### src/rtl/instr_fetch_unit_pkg.sv
// Shared definitions for the instruction fetch unit: widths, instruction
// length and the fetch-state encoding.
package instr_fetch_unit_pkg;

    localparam int CW_W        = 24;
    localparam int BYTE_W      = 8;
    localparam int INSTR_BYTES = 3;

    // IDLE waits for a fetch request; B0..B2 each fetch one instruction byte.
    typedef enum logic [1:0] {
        ST_IDLE = 2'd0,
        ST_B0   = 2'd1,
        ST_B1   = 2'd2,
        ST_B2   = 2'd3
    } fetch_state_t;

endpackage : instr_fetch_unit_pkg

### src/rtl/instr_fetch_unit_if.sv
// Instruction memory read port between the fetch unit and instruction memory.
//
// Handshake: mem_req acts as valid and mem_ack as ready. The master holds
// mem_req and a stable mem_addr until a cycle in which mem_ack=1; that cycle
// completes the transfer and mem_data is consumed in it. mem_ack may be high
// in the very first cycle of mem_req. mem_ack while mem_req=0 carries no
// meaning and is ignored.
interface instr_fetch_unit_if;
    import instr_fetch_unit_pkg::*;

    logic [BYTE_W-1:0] mem_addr;
    logic              mem_req;
    logic [BYTE_W-1:0] mem_data;
    logic              mem_ack;

    modport master (
        output mem_addr,
        output mem_req,
        input  mem_data,
        input  mem_ack
    );

    modport slave (
        input  mem_addr,
        input  mem_req,
        output mem_data,
        output mem_ack
    );

endinterface : instr_fetch_unit_if

### src/rtl/program_counter.sv
// Program counter: reset value, redirect load and +1 increment that wraps
// naturally at the byte boundary.
module program_counter
    import instr_fetch_unit_pkg::*;
#(
    parameter logic [BYTE_W-1:0] RESET_PC = 8'h00
) (
    input  logic              clk,
    input  logic              rst,
    input  logic              inc,
    input  logic              load,
    input  logic [BYTE_W-1:0] load_val,
    output logic [BYTE_W-1:0] pc
);

    logic [BYTE_W-1:0] r_pc;

    // Redirect wins over increment; 8'hFF + 1 rolls over to 8'h00.
    always_ff @(posedge clk) begin
        if (rst) begin
            r_pc <= RESET_PC;
        end else if (load) begin
            r_pc <= load_val;
        end else if (inc) begin
            r_pc <= r_pc + 8'd1;
        end
    end

    assign pc = r_pc;

endmodule : program_counter

### src/rtl/instr_fetch_unit.sv
// Instruction fetch unit: on request, reads three consecutive bytes starting
// at pc and presents them as one command word. A redirect during a fetch
// aborts it and leaves the previous command word in place.
module instr_fetch_unit
    import instr_fetch_unit_pkg::*;
#(
    parameter logic [BYTE_W-1:0] RESET_PC    = 8'h00,
    parameter int                INSTR_BYTES = instr_fetch_unit_pkg::INSTR_BYTES
) (
    input  logic                      clk,
    input  logic                      rst,
    input  logic                      IR_load,
    input  logic                      PC_en,
    input  logic [BYTE_W-1:0]         PC_load,
    instr_fetch_unit_if.master        mem,
    output logic [CW_W-1:0]           command_word,
    output logic                      cw_valid,
    output logic                      busy,
    output logic [BYTE_W-1:0]         pc,
    output fetch_state_t              dbg_state
);

    // Bytes gathered before the last one are parked here so the visible
    // command word only ever changes as a whole.
    localparam int SHADOW_W = (INSTR_BYTES - 1) * BYTE_W;

    fetch_state_t        r_state;
    logic [SHADOW_W-1:0] r_shadow;
    logic [CW_W-1:0]     r_command_word;
    logic                r_cw_valid;

    logic                w_fetching;
    logic                w_pc_inc;
    logic [BYTE_W-1:0]   w_pc;

    assign w_fetching = (r_state != ST_IDLE);
    // Advance only on an accepted byte that is not being overridden by a redirect.
    assign w_pc_inc   = w_fetching && mem.mem_ack && !PC_en;

    program_counter #(
        .RESET_PC (RESET_PC)
    ) u_program_counter (
        .clk      (clk),
        .rst      (rst),
        .inc      (w_pc_inc),
        .load     (PC_en),
        .load_val (PC_load),
        .pc       (w_pc)
    );

    // Fetch sequencing, byte capture and command word publication.
    always_ff @(posedge clk) begin
        if (rst) begin
            r_state        <= ST_IDLE;
            r_shadow       <= '0;
            r_command_word <= '0;
            r_cw_valid     <= 1'b0;
        end else begin
            r_cw_valid <= 1'b0;
            case (r_state)
                ST_IDLE: begin
                    if (IR_load) begin
                        r_state <= ST_B0;
                    end
                end
                ST_B0: begin
                    if (PC_en) begin
                        r_state  <= ST_IDLE;
                        r_shadow <= '0;
                    end else if (mem.mem_ack) begin
                        r_shadow[SHADOW_W-1 -: BYTE_W] <= mem.mem_data;
                        r_state                        <= ST_B1;
                    end
                end
                ST_B1: begin
                    if (PC_en) begin
                        r_state  <= ST_IDLE;
                        r_shadow <= '0;
                    end else if (mem.mem_ack) begin
                        r_shadow[SHADOW_W-BYTE_W-1 -: BYTE_W] <= mem.mem_data;
                        r_state                               <= ST_B2;
                    end
                end
                ST_B2: begin
                    if (PC_en) begin
                        r_state  <= ST_IDLE;
                        r_shadow <= '0;
                    end else if (mem.mem_ack) begin
                        r_command_word <= {r_shadow, mem.mem_data};
                        r_shadow       <= '0;
                        r_cw_valid     <= 1'b1;
                        r_state        <= ST_IDLE;
                    end
                end
                default: begin
                    r_state <= ST_IDLE;
                end
            endcase
        end
    end

    assign mem.mem_req  = w_fetching;
    assign mem.mem_addr = w_pc;

    assign command_word = r_command_word;
    assign cw_valid     = r_cw_valid;
    assign busy         = w_fetching;
    assign pc           = w_pc;
    assign dbg_state    = r_state;

endmodule : instr_fetch_unit
### src/flat_wrapper.sv
// flat-port wrapper written by rule: the top's interface ports become plain ports
module instr_fetch_unit_flat import instr_fetch_unit_pkg::*;
#(
    parameter logic [BYTE_W-1:0] RESET_PC    = 8'h00,
    parameter int                INSTR_BYTES = instr_fetch_unit_pkg::INSTR_BYTES
)
  (clk, rst, IR_load, PC_en, PC_load, command_word, cw_valid, busy, pc, dbg_state, mem_mem_addr, mem_mem_req, mem_mem_data, mem_mem_ack);
  instr_fetch_unit_if mem_i ();
  input  logic clk;
  input  logic rst;
  input  logic IR_load;
  input  logic PC_en;
  input  logic [BYTE_W-1:0] PC_load;
  output logic [CW_W-1:0] command_word;
  output logic cw_valid;
  output logic busy;
  output logic [BYTE_W-1:0] pc;
  output fetch_state_t dbg_state;
  output wire logic [$bits(mem_i.mem_addr)-1:0] mem_mem_addr;
  output wire logic [$bits(mem_i.mem_req)-1:0] mem_mem_req;
  input wire logic [$bits(mem_i.mem_data)-1:0] mem_mem_data;
  input wire logic [$bits(mem_i.mem_ack)-1:0] mem_mem_ack;
  assign mem_mem_addr = mem_i.mem_addr;
  assign mem_mem_req = mem_i.mem_req;
  assign mem_i.mem_data = mem_mem_data;
  assign mem_i.mem_ack = mem_mem_ack;
  instr_fetch_unit #(.RESET_PC(RESET_PC), .INSTR_BYTES(INSTR_BYTES)) u_core (.clk(clk), .rst(rst), .IR_load(IR_load), .PC_en(PC_en), .PC_load(PC_load), .mem(mem_i), .command_word(command_word), .cw_valid(cw_valid), .busy(busy), .pc(pc), .dbg_state(dbg_state));
endmodule
### config.mk
export PLATFORM = ihp-sg13g2
export DESIGN_NAME = instr_fetch_unit_flat
export DESIGN_NICKNAME = d
export VERILOG_FILES = /design/src/rtl/instr_fetch_unit_pkg.sv /design/src/rtl/instr_fetch_unit_if.sv /design/src/rtl/program_counter.sv /design/src/rtl/instr_fetch_unit.sv /design/src/flat_wrapper.sv
export SDC_FILE = /design/constraint.sdc
export NUM_CORES = 1
export LEC_CHECK = 0
export BUFFER_PORTS_ARGS = -buffer_cell sg13g2_buf_2
export CAP_MARGIN = 5
export CORE_ASPECT_RATIO = 1.75
export CORE_MARGIN = 25
export CORE_UTILIZATION = 44
export CTS_CLUSTER_DIAMETER = 120
export CTS_CLUSTER_SIZE = 8
export DETAILED_ROUTE_END_ITERATION = 8
export PLACE_DENSITY = 0.78
export SLEW_MARGIN = 20
export SYNTH_ARGS = -nofsm -noshare
export SYNTH_HDL_FRONTEND = slang
export SYNTH_SLANG_ARGS = --single-unit
### constraint.sdc
create_clock -name clk -period 1.1 [get_ports clk]
set_clock_uncertainty 0.1 [all_clocks]
set_input_delay 0.11 -clock clk [delete_from_list [all_inputs] [get_ports clk]]
set_output_delay 0.11 -clock clk [all_outputs]
set_load 0.005 [all_outputs]
==> qor.yml <==
critical_path:
  worstSetupPathType: "register to register"
  cp-end-kind: "register"
  path_max_fanout: 3
  worstRegToRegCells: 5
  required_ns: 1.12
  rrSetupSlack_ns: 0.03
  crit_arrival_ns: 1.09
  worstSetupStartpointType: "register"
drt:
  routed_wl_mm: 9.38
  wl_per_cell_um: 21.6
  route.detailed.drc: 0
  ant_nets: 0
  via_per_inst: 5.05
  dr.pass1.iters: 6
  via_count: 2191
  drt_iter0_drc: 120
synth:
  synth_comb_area_leader: "simple AND/OR/NAND/NOR gates"
  yosysWarnings: 1
  syn_area_mm2: 0.00446
  synthXorXnorAreaFrac_pct: 1.95
  syn-instance-count: 274
  ys_seq_elements: 51
  synthMuxAreaShare_pct: 0.407
  synth-main-ff-cell: "dfrbpq_1"
  post_synth.cell_area_avg_um2: 16.3
  ys_types: 29
  synth_compound_area_share_pct: 13.4
  yosys.area_share.simple_pct: 20.1
  yosysSeqAreaShare_pct: 56.0
clock_tree:
  clk_latency_ns: 0.23
  clockBufferDepth: 2
  cts.clk_slew.worst_paths_ns: 0.05
  cts_made_buffers: 9
  htreeDepth: 3
  clkSinkCount: 51
  cts_tree: "built"
  clock-root-buffer: "buf_4"
die:
  die_h_um: 183
  core_mm2: 0.00969
  die_area_mm2: 0.0231
  std_cell_rows: 34
  die_w_um: 126
  initial_core_util_pct: 46.1
  tap_cells: 0
  num_io_pins: 66
sta:
  fin_crit_sh_pct: 97.2
  slew_headroom_pct: 92.4
  finalSetupViolCount: 0
  fin_setup_tns_ns: 0
  finalMaxSlewViolations: 0
  max_freq_mhz: 935
  worstMarginPinSlew_ns: 0.191
  drv_fanout: 0
  final-hold-violation-count: 0
  fin_ws_ns: 0.0304
  fin_crit_ns: 1.07
  rsz0062_at_grt: "yes"
final_layout:
  final_common_cell: "buf_2"
  diodes: 0
  mostFrequentLayoutCells: "buf_2 (74), nand2_1 (62), tiehi (51)"
  final_nets: 452
  areaGrowthSynthToFinish_pct: 34.0
  layout-drive-gt1-share_pct: 23.5
  final_cells: 434
  utilization_pct: 61.7
placed_design:
  post-place-cells: 394
  io_buffer_count: 65
  dp_slack_ns: -0.0258
  place_congestion: 0.535
  hpwlAfterDp_mm: 7.43
power_and_ir_drop:
  cellPowerDensity_mw_per_mm2: 594
  peakVddDrop_v: 0.00933
  p_leak_nw: 257
global_routing:
  grt_max_degree: 9
  grt_overflow_total: 0
  grt_pass1_vias: 2309
  antenna_found_initial: 0
  grt_pass1_wl_mm: 15.1
  groute.usage.overall_pct: 5.93
hold_path:
  hold_class: "input pin to register"
  min_path_cells: 4
job:
  maxCapViolCount: 0
status:
  status: "finished clean"
synthesized netlist by cell type (4+ instances only):
| cell type | count | area, µm² |
|---|---|---|
| nand3_1 | 9 | 81.6 |
| or2_1 | 4 | 36.3 |
| nor4_1 | 8 | 87.1 |
| buf_1 | 19 | 138 |
| inv_1 | 14 | 76.2 |
| o21ai_1 | 10 | 90.7 |
| xnor2_1 | 6 | 87.1 |
| nor2_1 | 13 | 94.3 |
| a21oi_1 | 49 | 445 |
| nand2_1 | 63 | 457 |
| dfrbpq_1 | 51 | 2500 |
worst paths after layout:
check / from / to
setup / recovery: u_core.u_program_counter.pc[1] / u_core.u_program_counter.pc[6]
hold / removal: PC_load[6] / u_core.u_program_counter.pc[6]
setup reg to reg: u_core.u_program_counter.pc[1] / u_core.u_program_counter.pc[6]
hold reg to reg: u_core.r_shadow[3] / u_core.command_word[11]
sequential cells by signal, indices dropped and copies added, names as in the netlist:
signal / flops
u_core.r_shadow: 16
u_core.u_program_counter.pc: 8
u_core.command_word: 24
u_core.dbg_state: 2
u_core.cw_valid: 1
repair_timing:
item                                   in CTS  in global routing
setup buffers                               4                  6
resized for setup                           2                 12
hold buffers                               16                  0
pin swaps                                   2                  7
endpoints found under the hold margin      23                  0
setup endpoints to repair                  19                 44
layout make-up:
cell class | instances | area [µm²]
flip-flops and latches | 51 | 2500
clock buffers | 9 | 131
inverters | 14 | 76.2
multi-input cells | 180 | 1670
clock inverters | 5 | 27.2
repair buffers | 124 | 1210
fillers | 539 | 3710
tie cells | 51 | 370
where the power goes:
group          internal (mW)  switching [mW]
logic                  0.128           0.155
clock network          0.315           0.399
registers               2.54          0.0171
total                   2.98           0.570
per-stage QoR:
step	total power, mW	cell area, µm²	hold slack [ns]
global placement	2.82	5410	0.179
floorplan	2.72	4820	0.116
finish	3.55	5980	0.0414
global route	3.69	5980	0.0231
detailed placement	2.82	5410	0.184
CTS	3.56	5860	0.0239
logic make-up (layout without fill, tap and decap cells):
kind of cell,count (synthesis),after routing
and+or+nand+nor,109,109
AOI/OAI and AO/OA,64,64
DFF,51,51
buffers and inverters,42,152
xor gates and xnor gates,6,6
other,1,51
muxes,1,1
per-layer routing:
| layer | up-vias | GRT usage, % | part of all wire, % | routed length (µm) |
|---|---|---|---|---|
| Metal4 | 0 | 0.0800 | 2.5 | 238 |
| Metal5 | - | 0 | 0 | 0 |
| Metal3 | 38 | 8.08 | 39 | 3640 |
| Metal1 | 1202 | - | - | - |
| Metal2 | 951 | 16.5 | 59 | 5500 |
worst max-delay path, stage by stage (launching register included):
cell and delay [ns]:
dfrbpq_1 0.19, nand4_1 0.13, buf_2 0.12, nor3_2 0.12
mux2_1 0.18, a21o_1 0.12
Power figures use the tool's default switching activity.
